===== src/rtl/led_serial_tx.sv =====
`default_nettype none
// ============================================================================
// Module   : led_serial_tx
// Purpose  : Multi-lane serial LED transmitter; shifts one RGB word per lane
//            in parallel on a generated clock, then strobes a latch.
// Revision : 1.0  initial release
// ============================================================================
module led_serial_tx #(
   parameter int CH      = 8,
   parameter int CW      = 4,
   parameter int DIV     = 4,
   parameter int LAT_CYC = 4
) (
   input  logic             clk,
   input  logic             rstn,
   input  logic             en,
   input  logic             start,
   input  logic             msb_first,
   input  logic [CH*CW-1:0] mean_r,
   input  logic [CH*CW-1:0] mean_g,
   input  logic [CH*CW-1:0] mean_b,
   output logic             cko_o,
   output logic [CH-1:0]    sdo,
   output logic             lat_o,
   output logic             busy,
   output logic             done
);

   localparam int FW = 3 * CW;
   localparam int PW = $clog2(2 * DIV);
   localparam int BW = $clog2(FW);
   localparam int LW = (LAT_CYC > 1) ? $clog2(LAT_CYC) : 1;

   localparam logic [PW-1:0] PH_LAST  = PW'(2 * DIV - 1);
   localparam logic [PW-1:0] PH_HI    = PW'(DIV);
   localparam logic [BW-1:0] BIT_LAST = BW'(FW - 1);
   localparam logic [LW-1:0] LAT_LAST = LW'(LAT_CYC - 1);

   typedef enum logic [1:0] {
      ST_IDLE  = 2'd0,
      ST_SHIFT = 2'd1,
      ST_LATCH = 2'd2
   } state_t;

   state_t          r_state,   w_state;
   logic [PW-1:0]   r_phase,   w_phase;
   logic [BW-1:0]   r_bit,     w_bit;
   logic [LW-1:0]   r_lat_cnt, w_lat_cnt;
   logic [FW-1:0]   r_shadow [CH];
   logic [FW-1:0]   w_shadow [CH];
   logic            r_msb,     w_msb;
   logic            r_pend,    w_pend;
   logic            r_done,    w_done;
   logic            r_cko,     w_cko;
   logic [CH-1:0]   r_sdo,     w_sdo;
   logic            r_lat,     w_lat;
   logic            r_busy,    w_busy;
   logic            w_capture;
   logic [BW-1:0]   w_k;

   always_comb begin
      w_state   = r_state;
      w_phase   = r_phase;
      w_bit     = r_bit;
      w_lat_cnt = r_lat_cnt;
      w_shadow  = r_shadow;
      w_msb     = r_msb;
      w_pend    = r_pend;
      w_done    = 1'b0;
      w_capture = 1'b0;

      // Dropping enable aborts silently from any state.
      if (!en) begin
         w_state = ST_IDLE;
         w_pend  = 1'b0;
      end else begin
         case (r_state)
            ST_IDLE: begin
               w_capture = start;
            end
            ST_SHIFT: begin
               if (start)
                  w_pend = 1'b1;
               if (r_phase == PH_LAST) begin
                  w_phase = '0;
                  if (r_bit == BIT_LAST) begin
                     w_state   = ST_LATCH;
                     w_bit     = '0;
                     w_lat_cnt = '0;
                  end else begin
                     w_bit = r_bit + BW'(1);
                  end
               end else begin
                  w_phase = r_phase + PW'(1);
               end
            end
            ST_LATCH: begin
               if (r_lat_cnt == LAT_LAST) begin
                  // Frame completes; a queued or fresh request chains straight on.
                  w_state   = ST_IDLE;
                  w_done    = 1'b1;
                  w_pend    = 1'b0;
                  w_capture = r_pend | start;
               end else begin
                  if (start)
                     w_pend = 1'b1;
                  w_lat_cnt = r_lat_cnt + LW'(1);
               end
            end
            default: begin
               w_state = ST_IDLE;
            end
         endcase
      end

      if (w_capture) begin
         w_state = ST_SHIFT;
         w_phase = '0;
         w_bit   = '0;
         w_msb   = msb_first;
         w_pend  = 1'b0;
         for (int i = 0; i < CH; i++)
            w_shadow[i] = {mean_r[i*CW +: CW], mean_g[i*CW +: CW], mean_b[i*CW +: CW]};
      end

      // Outputs are decoded from next-state values so they register with the state.
      w_k   = w_msb ? (BIT_LAST - w_bit) : w_bit;
      w_sdo = '0;
      if (w_state == ST_SHIFT)
         for (int i = 0; i < CH; i++)
            w_sdo[i] = w_shadow[i][w_k];
      w_cko  = (w_state == ST_SHIFT) && (w_phase >= PH_HI);
      w_lat  = (w_state == ST_LATCH);
      w_busy = (w_state != ST_IDLE);
   end

   always_ff @(posedge clk) begin
      if (!rstn) begin
         r_state   <= ST_IDLE;
         r_phase   <= '0;
         r_bit     <= '0;
         r_lat_cnt <= '0;
         r_shadow  <= '{default: '0};
         r_msb     <= 1'b0;
         r_pend    <= 1'b0;
         r_done    <= 1'b0;
         r_cko     <= 1'b0;
         r_sdo     <= '0;
         r_lat     <= 1'b0;
         r_busy    <= 1'b0;
      end else begin
         r_state   <= w_state;
         r_phase   <= w_phase;
         r_bit     <= w_bit;
         r_lat_cnt <= w_lat_cnt;
         r_shadow  <= w_shadow;
         r_msb     <= w_msb;
         r_pend    <= w_pend;
         r_done    <= w_done;
         r_cko     <= w_cko;
         r_sdo     <= w_sdo;
         r_lat     <= w_lat;
         r_busy    <= w_busy;
      end
   end

   assign cko_o = r_cko;
   assign sdo   = r_sdo;
   assign lat_o = r_lat;
   assign busy  = r_busy;
   assign done  = r_done;

endmodule
`default_nettype wire


===== config.mk =====
export PLATFORM = asap7
export DESIGN_NAME = led_serial_tx
export DESIGN_NICKNAME = d
export VERILOG_FILES = /design/src/rtl/led_serial_tx.sv
export SDC_FILE = /design/constraint.sdc
export NUM_CORES = 1
export LEC_CHECK = 0
export BUFFER_PORTS_ARGS = -buffer_cell BUFx2_ASAP7_75t_R
export CORE_MARGIN = 3
export CORE_UTILIZATION = 40
export CORNER = WC
export CTS_CLUSTER_SIZE = 25
export DETAILED_ROUTE_END_ITERATION = 8
export PLACE_DENSITY_LB_ADDON = 0.25
export SYNTH_ARGS = -nofsm -noshare
export SYNTH_HDL_FRONTEND = slang
export SYNTH_SLANG_ARGS = --single-unit

===== constraint.sdc =====
# times in ps, capacitances in fF
create_clock -name clk -period 630 [get_ports clk]
set_input_delay 0 -clock clk [delete_from_list [all_inputs] [get_ports clk]]
set_output_delay 0 -clock clk [all_outputs]
set_load 10 [all_outputs]

# Word level (Yosys, flattened, before mapping)
# Index checks and enable logic that the tools add are counted.
[op_classes] mul=0 shifts=0 n_eq_ne=10 bitwise_logic=3 n_addsub=4 n_lt_le_gt_ge=2 n_mux=45 n_reduce_logical=8 div_mod_pow=0
[op_table] cell="96-bit two-way mux" count=1
[op_table] cell="1-bit binary-select mux with 4-bit select" count=8
[op_table] cell="4-bit two-way mux" count=6
[op_table] cell="2-bit two-way mux" count=8
[op_table] cell="1-bit two-way mux" count=14
[op_table] cell="3-bit two-way mux" count=4
[op_table] cell="2-bit equality test, second input constant" count=3
[op_table] cell="2-bit inequality test, second input constant" count=3
[op_table] cell="2-bit one-hot mux with 3 select lines" count=1
[op_table] cell="4-bit by 5-bit less-than comparator with 1-bit output, second input constant" count=1
[op_table] cell="5-bit AND reduction" count=1
[op_table] cell="4-bit by 1-bit adder with 4-bit output, second input constant" count=1
[op_table] cell="2-bit by 1-bit equality test with 1-bit output, second input constant" count=2
[op_table] cell="4-bit equality test, second input constant" count=1
[op_table] cell="1-bit one-hot mux with 2 select lines" count=2
[op_table] cell="2-bit one-hot mux with 2 select lines" count=1
[op_table] cell="2-bit nonzero test" count=2
[op_table] cell="4-bit subtractor, first input constant" count=1
[op_table] cell="3-bit by 1-bit adder with 3-bit output, second input constant" count=1
[op_table] cell="3-bit equality test, second input constant" count=1
[op_table] cell="3-bit >= comparator, second input constant" count=1
[op_table] cell="3-bit AND reduction" count=1
[op_table] cell="3-bit OR reduction" count=1
[op_table] cell="2-bit by 1-bit adder with 2-bit output, second input constant" count=1
[op_table] cell="other kinds (5)" count=6
[totals] mem_bits_ro=0 ram_bits=0 output_inout_bits=12 latch_bits=0 mem_count=0 regBits=121

# Logic depth before layout (Yosys ltp)
# Gate-level depths: netlist (run 1).
[logic_depth] word_depth=10 depth_mapped=12

# Least setup slack after synthesis (run 1)
# Ideal clock, no wire load.
[synth_timing] kind="reg2reg" from="reg r_state[1]" to="reg r_sdo[3] (netlist: sdo[3])" required_ps=602.7 stages_incl_launch_ff=9 synth_period_minus_slack_ps=591.0 slack_ps=39.0 arrival_ps=563.6 path_cell_list="DFFHQNx1 INVx2 AOI221x1 AND2x2 AO21x1 XOR2x2 AND3x1 AO32x1 BUFx3"
[synth_between] elab_chain_cells=8 elab_cells_between_ends=22 cone_classes="add/sub: 1; eq/ne: 3; mux: 16; reduce/logical: 2"
[synth_lines] element="start: declaration" line="45" rtl="state_t r_state, w_state;"
[synth_lines] element="start signal: assignment" line="152" rtl="r_state <= w_state;"
[synth_lines] element="2-bit equality test (tied with other cells)" line="77" rtl="case (r_state)"
[synth_lines] element="1-bit one-hot mux with 2 select lines or 4-bit two-way mux (tied branches)" line="77"
[synth_lines] element="1-bit two-way mux or 4-bit two-way mux (tied branches)" line="73" rtl="if (!en) begin"
[synth_lines] element="4-bit two-way mux" line="116" rtl="if (w_capture) begin"
[synth_lines] element="4-bit subtractor" line="127" rtl="w_k = w_msb ? (BIT_LAST - w_bit) : w_bit;"
[synth_lines] element="4-bit two-way mux" line="127"
[synth_lines] element="1-bit binary-select mux with 4-bit select" line="131" rtl="w_sdo[i] = w_shadow[i][w_k];"
[synth_lines] element="1-bit two-way mux (implied by the code)" line="131"
[synth_lines] element="end signal: assignment" line="161" rtl="r_sdo <= w_sdo;"
[synth_lines] element="end: declaration" line="55" rtl="logic [CH-1:0] r_sdo, w_sdo;"
# Several ways; a longest one is shown, not always the timed one. The select of a mux whose other input is x is not followed.
# A chain may end at the register's enable or synchronous reset.

# Worst setup path after layout (run 1)
[layout_timing] from="reg r_state[0]" to="reg r_sdo[3] (netlist: sdo[3])"
# Same word-level chain as after synthesis.

==> results of run 1 <==
==> area by class of cell <==
cell class / count / area, um2
fill: 1221 / 105
multi-input combinational: 502 / 49.5
sequential: 120 / 35.0
timing repair buffer: 457 / 33.8
clock buffer: 31 / 7.22
tap: 112 / 3.27
inverter: 23 / 1.02
clock inverter: 1 / 0.102
==> how the worst max path moves through the flow <==
stage	startpoint	endpoint	slack, ps	depth (start not counted)
final	r_state[0]	sdo[3]	43	10
after global routing	r_state[1]	sdo[3]	22	10
after CTS	r_phase[0]	sdo[5]	49	9
after detailed placement	r_phase[0]	sdo[5]	55	9
after global placement	r_phase[0]	sdo[7]	63	9
after floorplan	r_state[1]	sdo[3]	39	8
==> stage by stage <==
stage                     instance area (um2)  power [uW]
after floorplan                          97.5         276
after global placement                   99.4         282
after detailed placement                 99.4         282
after CTS                                 120         563
after global routing                      130         588
final                                     130         574
==> routing by layer <==
layer / share of wire [%] / GRT usage [%]
M7: 0 / 0
M4: 12 / 3.31
M6: 0 / 0
M2: 36 / 13.3
M5: 5.5 / 2.67
M3: 47 / 11.9
==> state kept, by name, summed over array words and instances, names as in the netlist <==
register and count:
r_pend 1, r_phase 3, sdo 8, cko_o 1
r_shadow 96, r_bit 4, r_lat_cnt 2, done 1
busy 1, r_state 2, r_msb 1
==> cells in the final DEF (no fill, tap or decap), drive strengths merged, types with 2 or more instances in the layout <==
| cell type | instances |
|---|---|
| OA21 | 8 |
| OR4 | 5 |
| NAND2 | 138 |
| NOR2 | 8 |
| OR2 | 22 |
| DFFHQN | 120 |
| OR3 | 19 |
| BUF | 488 |
| AOI21 | 11 |
| XOR2 | 2 |
| XNOR2 | 6 |
| AND3 | 8 |
| AO21 | 88 |
| AO32 | 16 |
| INV | 24 |
| OA211 | 101 |
| AND5 | 2 |
| OAI21 | 19 |
| AND2 | 43 |
==> power groups by stage <==
stage	Sequential [uW]	Clock, uW	Combinational (uW)
2_1_floorplan	205	0	71.3
3_3_place_gp	206	0	75.5
3_5_place_dp	206	0	76.0
4_1_cts	201	270	92.9
5_1_grt	201	276	111
6_report	201	268	105
==> kinds of logic after synthesis <==
group / Yosys count
buffers and inverters: 184
xor gates and xnor gates: 8
AOI/OAI and AO/OA: 247
and+or+nand+nor: 247
DFF: 120
==> worst max-delay path, cell delays in order (launching register included) <==
cell and delay [ps]:
DFFHQNx1 127, NAND2x1 48, AO221x2 79, BUFx6f 77, NOR2x1 30, BUFx2 34, AO21x1 43, NAND2x1 21
OA21x2 34, AO21x1 29, AO32x1 36
==> timing repair <==
item | 4_1_cts | 5_1_grt
endpoints found under the hold margin | 112 | 64
hold buffers | 186 | 132
setup buffers | 0 | 0
==> impl_metrics.py, run 1 <==
metrics = {
    "power_and_ir_drop": {
        "power_frac_clock_pct": 46.7,
        "switching_share_pct": 22.2,
        "peakVddDrop_mv": 1.63,
        "p_per_area_mw_per_mm2": 4420,
        "switchingPower_uw": 128,
        "pwr-share-comb_pct": 18.4,
        "pwr-share-seq_pct": 35.0,
        "leakage_uw": 1.73,
        "p_int_uw": 445,
    },
    "synth": {
        "synth_common_cells": "BUFx2, NAND2x1, DFFHQNx1",
        "syn_inst": 806,
        "synth-compound-area-share_pct": 27.0,
        "ys_seq_area_share_pct": 35.9,
        "synth-seq-cells": 120,
        "syn_area_per_cell_um2": 0.121,
        "synth_comb_area_leader": "compound AO/OA/AOI/OAI gates",
        "postSynth.asyncResetShare_pct": 0,
        "syn_nets": 907,
        "yosysWarnings": 1,
        "synth_simple_gate_area_share_pct": 22.4,
        "syn-cell-area_um2": 97.5,
        "synth_xor_area_share_pct": 1.35,
        "yosys_most_used_dff": "DFFHQNx1",
        "yosysMostFrequentCell": "BUFx2",
        "synth_area_leaders": "DFFHQNx1, NAND2x1, OA211x2",
        "synth_cell_types": 31,
        "synthAdderAreaFrac_pct": 0,
        "synth_top_area_share_pct": 35.9,
        "yosysTopAreaCell": "DFFHQNx1",
    },
    "flow_run": {
        "maxCapViolCount": 0,
    },
    "routing": {
        "m2_length_um": 930,
        "dr_wl_m3_mm": 1.22,
        "antenna_left": 0,
        "first_pass_iters": 4,
        "route.m4.wl_um": 299,
        "wire_per_inst_um": 2.08,
        "totalWireLength_mm": 2.59,
        "post-route-drc-count": 0,
        "vias": 8161,
        "vias_per_cell": 6.55,
        "drt_iter0_drc": 214,
    },
    "place": {
        "io_buffer_count": 112,
        "pre_cts_slack_ps": 54.7,
        "dpl.hpwl_mm": 1.75,
        "place_inst": 896,
        "gp_congestion": 0.563,
    },
    "critical_path": {
        "end_kind": "flop",
        "critical_path_class": "reg -> reg",
        "timing.rr.start": "r_state[0]",
        "r2r_slack_ps": 43,
        "worst_ep_arrival_time_ps": 686,
        "regToRegEndpoint": "sdo[3]",
        "rr_worst_depth": 10,
        "cp.required_ps": 728,
        "path_max_fanout": 46,
        "critPathLaunchType": "flop",
    },
    "sta": {
        "layout_setup_ws_ps": 42.5,
        "rsz0062_at_grt": "no",
        "skew_ps": 7.66,
        "tns_ps": 0,
        "finalCritPeriodShare_pct": 93.3,
        "hold_ws_ps": 3.54,
        "setup_viol": 0,
        "slew_headroom_pct": 30.4,
        "finalCriticalPeriod_ps": 587,
        "worst_pin_slew_ps": 223,
        "finalMaxSlewViolations": 0,
        "fmax_mhz": 1700,
        "hold_violations": 0,
    },
    "global_route": {
        "grt_pass1_vias": 7300,
        "grt_max_degree": 58,
        "grt_use_total_pct": 6.35,
        "grt-ovfl-total": 0,
        "grt_pass1_wl_mm": 3.76,
    },
    "hold_path": {
        "min_path_cells": 3,
        "hp-start": "rstn",
        "hold_end": "r_shadow[58]",
        "hold_class": "in -> reg",
    },
    "finish": {
        "post-route-util_pct": 55.2,
        "final_cell_count_no_fill": 1246,
        "areaGrowthSynthToFinish_pct": 33.2,
        "antenna_cells": 0,
        "drive_gt1_share_pct": 59.3,
        "finalNetCount": 1222,
    },
    "floorplan": {
        "ioPinCount": 113,
        "die_h_um": 21.6,
        "rows": 56,
        "initial_core_util_pct": 41.5,
        "coreArea_um2": 235,
        "dieWidth_um": 21.6,
        "dieArea_um2": 467,
    },
    "clocking": {
        "cts_max_path_buffers": 2,
        "cts-root-buf": "BUFx4",
        "htree_levels": 4,
        "cts_sinks": 120,
        "clock_latency_ps": 124,
        "cts_resized": 0,
        "cts_tree": "built",
        "numCtsBuffers": 17,
        "clkTransAtPathRegs_ps": 22,
    },
    "run_status": {
        "outcome": "completed",
    },
}
Power figures use the tool's default switching activity.
==> run 2: changes to the inputs <==
CTS_BUF_LIST = BUFx8_ASAP7_75t_R   (was default)
==> run 2 against run 1 <==
Against the previous run:
- sequential cell count did not move
- sequential share of layout area rose by 2.8 points
- setup slack gained 6.6 ps
- clock skew decreased by 2.1 ps
- critical path depth down 1
- die area did not move
- utilization decreased by 5.3 points
- sequential power hardly changed
- via count down 7.0%
- fmax is 1.1% higher
- largest power group is now registers
==> impl_metrics.py, run 2 (synthesis gave the netlist of run 1 again) <==
metrics = {
    "run_status": {
        "outcome": "completed",
    },
    "sta": {
        "skew_ps": 5.60,
        "rsz0062_at_grt": "no",
        "fmax_mhz": 1720,
        "setup_viol": 0,
        "finalCriticalPeriod_ps": 581,
        "worst_pin_slew_ps": 217,
        "hold_violations": 0,
        "finalCritPeriodShare_pct": 92.2,
        "slew_headroom_pct": 32.3,
        "finalMaxSlewViolations": 0,
        "tns_ps": 0,
    },
    "critical_path": {
        "worst_ep_arrival_time_ps": 661,
        "critical_path_class": "reg -> reg",
        "timing.rr.start": "r_phase[0]",
        "path_max_fanout": 9,
        "cp.required_ps": 711,
        "slowest_stage": "DFFHQNx1",
        "crit_chain": "OR5x1 > OR4x1 > OR2x2 > AND3x2 > BUFx2 > AO21x1 > AO21x1 > AO32x1 > AO32x1",
        "end_kind": "flop",
        "critPathLaunchType": "flop",
        "cpPeakStageDelay_ps": 108,
        "crit_start": "r_phase[0]",
        "crit_family": "simple AND/OR/NAND/NOR gates",
        "path_buf_inv": 1,
    },
    "floorplan": {
        "coreArea_um2": 235,
        "ioPinCount": 113,
        "dieWidth_um": 21.6,
        "die_h_um": 21.6,
        "rows": 56,
        "dieArea_um2": 467,
        "initial_core_util_pct": 41.5,
    },
    "power_and_ir_drop": {
        "peakVddDrop_mv": 1.41,
        "leakage_uw": 1.46,
        "p_per_area_mw_per_mm2": 3840,
        "p_total_uw": 451,
    },
    "global_route": {
        "grt-ovfl-total": 0,
        "grt_max_degree": 58,
        "grt_use_total_pct": 6.37,
        "grt_pass1_wl_mm": 3.78,
        "grt_pass1_vias": 7350,
    },
    "finish": {
        "antenna_cells": 0,
        "stdcell_area_um2": 118,
        "layout_common_cells": "BUFx2, NAND2x1, DFFHQNx1, OA211x2, AO21x1",
        "layout_commonest_cell": "BUFx2",
        "largest_register": "r_shadow",
        "largest_reg_flops": 96,
        "drive_gt1_share_pct": 54.1,
        "areaGrowthSynthToFinish_pct": 20.5,
        "finalNetCount": 1094,
    },
    "place": {
        "gp_congestion": 0.563,
        "dpl.hpwl_mm": 1.75,
        "io_buffer_count": 112,
        "placed_area_um2": 99.4,
    },
    "routing": {
        "first_pass_iters": 4,
        "post-route-drc-count": 0,
        "antenna_left": 0,
        "vias": 7592,
        "vias_per_cell": 6.79,
        "totalWireLength_mm": 2.48,
        "drt_iter0_drc": 253,
        "wire_per_inst_um": 2.22,
    },
    "clocking": {
        "cts_tree": "built",
        "cts_max_path_buffers": 2,
        "cts-root-buf": "BUFx8",
        "clock_latency_ps": 89,
        "numCtsBuffers": 17,
        "cts_sinks": 120,
        "clkTransAtPathRegs_ps": 22,
        "htree_levels": 4,
    },
    "flow_run": {
        "maxCapViolCount": 0,
    },
    "hold_path": {
        "hp-start": "mean_r[13]",
        "hold_class": "in -> reg",
    },
}
[run 2: changes by cell type in the layout (fill, tap and decap cells not counted)]
cell	previous run	this run
BUFx10	23	0
BUFx2	444	316
BUFx24	5	0
BUFx4	1	0
BUFx4f	2	0
BUFx8	0	19
INVx2	1	8
INVx4	0	5
[run 2: cell type report]
cell class / instances / area, um2
clock buffers: 19 / 3.32
clock inverters: 13 / 0.948
fillers: 1244 / 118
inverters: 23 / 1.02
multi-input cells: 502 / 49.5
flip-flops and latches: 120 / 35.0
well taps: 112 / 3.27
repair buffers: 329 / 24.5
[run 2: repair_timing]
action                     CTS  global route
setup buffers                0             0
hold buffers               186             4
resized for setup            0             0
setup endpoints to repair    0             0
hold endpoints to repair   102             4
[run 2: final timing paths]
check	endpoint	slack (ps)	depth (start not counted)
worst max-delay path	sdo[6]	49	9
worst min-delay path	r_shadow[57]	3	5
worst max register to register	sdo[6]	49	9
worst min register to register	r_shadow[57]	104	2
[run 2: stage by stage]
step | utilization, % | instances | hold slack [ps] | setup WS, ps
3_5_place_dp | 42.3 | 896 | 51.9 | 54.7
5_1_grt | 50.0 | 1118 | 1.71 | 33.3
3_3_place_gp | 42.3 | 896 | 52.2 | 63.0
4_1_cts | 49.9 | 1114 | -27.6 | 50.7
2_1_floorplan | - | 806 | 34.3 | 39.0
6_report | 50.0 | 1118 | 2.51 | 49.1
[run 2: tightest hold or removal path: stages]
cell and delay [ps]:
BUFx2 23, BUFx2 27, NOR2x1 15, AO21x1 28, NOR2x1 16
[run 2: routing by layer]
layer	routed length, um	track usage [%]
M2	905	13.4
M4	289	3.08
M5	141	2.53
M6	0	0
M3	1150	12.1
M7	0	0
[run 2: report_power, final]
part / leakage, uW / switching, uW / internal (uW) / total [uW]
logic: 1.06 / 39.0 / 52.4 / 92.5
registers: 0.324 / 8.28 / 192 / 201
clock network: 0.0765 / 72.4 / 85.4 / 158
total: 1.46 / 120 / 330 / 451
==> run 3: changes to the inputs <==
BUFFER_PORTS_ARGS = default   (was -buffer_cell BUFx2_ASAP7_75t_R)
DONT_BUFFER_PORTS = 1   (was default)
HOLD_SLACK_MARGIN = 10.0   (was default)
SKIP_LAST_GASP = 1   (was default)
==> run 3 against run 2 <==
Against the previous run:
- fmax shrank 1.7%
- clock-buffer cell count is the same
- sequential share of layout area shrank 0.94 points
- hold slack gained 12 ps
- die area is the same
- global-route usage is essentially flat
- sequential cell count is the same
- register-to-register slack lost 10 ps
- clock skew grew 2.7 ps
==> impl_metrics.py, run 3 (synthesis gave the netlist of run 1 again) <==
metrics = {
    "routing": {
        "wire_per_inst_um": 2.33,
        "dr_wl_m3_mm": 1.27,
        "antenna_left": 0,
        "post-route-drc-count": 0,
        "vias_per_cell": 6.89,
        "m2_length_um": 960,
        "totalWireLength_mm": 2.72,
        "first_pass_iters": 4,
        "route.m4.wl_um": 328,
        "vias": 8051,
        "drt_iter0_drc": 248,
    },
    "hold_path": {
        "hold_end": "r_pend",
        "min_path_cells": 4,
        "hp-start": "en",
        "hold_class": "in -> reg",
    },
    "sta": {
        "rsz0062_at_grt": "no",
        "layout_setup_ws_ps": 38.9,
        "worst_pin_slew_ps": 276,
        "skew_ps": 8.27,
        "hold_violations": 0,
        "tns_ps": 0,
        "setup_viol": 0,
        "finalCritPeriodShare_pct": 93.8,
        "finalMaxSlewViolations": 0,
        "slew_headroom_pct": 13.7,
        "fmax_mhz": 1690,
        "finalCriticalPeriod_ps": 591,
    },
    "clocking": {
        "postCtsHoldBufs": 164,
        "clock_latency_ps": 93,
        "cts_max_path_buffers": 2,
        "cts_tree": "built",
        "numCtsBuffers": 17,
        "htree_levels": 4,
        "postCtsSetupRepairBufs": 0,
        "cts-root-buf": "BUFx8",
        "clkTransAtPathRegs_ps": 21,
        "cts_sinks": 120,
    },
    "global_route": {
        "grt_pass1_wl_mm": 3.72,
        "grt-ovfl-total": 0,
        "grt_use_total_pct": 6.41,
        "grt_pass1_vias": 6887,
        "grt_max_degree": 105,
    },
    "finish": {
        "drive_gt1_share_pct": 56.1,
        "antenna_cells": 0,
        "post-route-util_pct": 51.6,
        "areaGrowthSynthToFinish_pct": 24.5,
        "largest_reg_flops": 96,
        "largest_register": "r_shadow",
        "layout_common_cells": "BUFx2, NAND2x1, DFFHQNx1, OA211x2, AO21x1",
        "layout_commonest_cell": "BUFx2",
        "final_cell_count_no_fill": 1168,
        "finalNetCount": 1146,
    },
    "place": {
        "gp_congestion": 0.533,
        "place_inst": 781,
        "dpl.hpwl_mm": 1.67,
        "io_buffer_count": 0,
        "pre_cts_slack_ps": 47.9,
    },
    "critical_path": {
        "cp.required_ps": 710,
        "r2r_slack_ps": 39,
        "critPathLaunchType": "flop",
        "rr_worst_depth": 9,
        "path_max_fanout": 9,
        "regToRegEndpoint": "sdo[5]",
        "end_kind": "flop",
        "worst_ep_arrival_time_ps": 671,
        "critical_path_class": "reg -> reg",
        "timing.rr.start": "r_phase[0]",
    },
    "flow_run": {
        "maxCapViolCount": 0,
    },
    "floorplan": {
        "rows": 56,
        "dieArea_um2": 467,
        "dieWidth_um": 21.6,
        "initial_core_util_pct": 41.5,
        "die_h_um": 21.6,
        "ioPinCount": 113,
        "coreArea_um2": 235,
    },
    "power_and_ir_drop": {
        "switching_share_pct": 25.9,
        "p_per_area_mw_per_mm2": 3730,
        "switchingPower_uw": 117,
        "pwr-share-comb_pct": 21.9,
        "power_frac_clock_pct": 33.7,
        "peakVddDrop_mv": 1.49,
        "leakage_uw": 1.58,
        "p_int_uw": 334,
        "pwr-share-seq_pct": 44.4,
    },
    "run_status": {
        "outcome": "completed",
    },
}
==> run 3: cell types whose count changed in the layout (fill, tap and decap cells not counted), sizes merged <==
cell / previous run / this run
BUF: 348 / 400
INV: 36 / 34
==> run 3: metal layers <==
metal	up-vias	track usage, %	part of all wire (%)
M1	3152	-	-
M2	4333	13.2	35
M3	474	12.0	47
M4	92	3.45	12
M5	0	2.81	6.0
M6	0	0	0
M7	-	0	0
==> run 3: worst max-delay path, cell delays in order (launching register included) <==
cell and delay (ps):
DFFHQNx1 109, OR5x1 80, OR4x1 80, OR2x2 49, AND3x2 51, BUFx6f 44
AO21x1 36, AO21x1 33, AO32x1 46, AO32x1 48
==> run 3: area by class of cell <==
cell class              count  area [um2]
clock buffers              19        3.32
inverters                  23        1.02
flip-flops and latches    120        35.0
repair buffers            381        28.5
multi-input cells         502        49.5
clock inverters            11       0.714
fillers                  1116         114
well taps                 112        3.27
==> run 3: through the flow <==
step | hold WS [ps] | power (uW) | area (um2)
after detailed placement | 9.59 | 269 | 91.2
after floorplan | 34.3 | 276 | 97.5
after global placement | 9.80 | 269 | 91.2
after global routing | 10.0 | 465 | 121
after CTS | -66.0 | 436 | 107
final | 14.9 | 452 | 121
==> run 3: worst max-delay path by stage <==
| stage | endpoint | depth (start not counted) | startpoint |
|---|---|---|---|
| after CTS | sdo[5] | 9 | r_phase[0] |
| final | sdo[5] | 9 | r_phase[0] |
| after global routing | r_shadow[77] | 7 | r_state[1] |
| after floorplan | sdo[3] | 8 | r_state[1] |
| after global placement | sdo[4] | 9 | r_phase[0] |
| after detailed placement | sdo[4] | 9 | r_phase[0] |
==> run 3: power by group through the flow <==
stage / registers [uW] / clock network (uW) / logic, uW
after detailed placement: 206 / 0 / 63.4
after floorplan: 205 / 0 / 71.3
after global routing: 201 / 160 / 104
final: 201 / 153 / 99.1
after CTS: 201 / 153 / 81.6
after global placement: 206 / 0 / 62.8
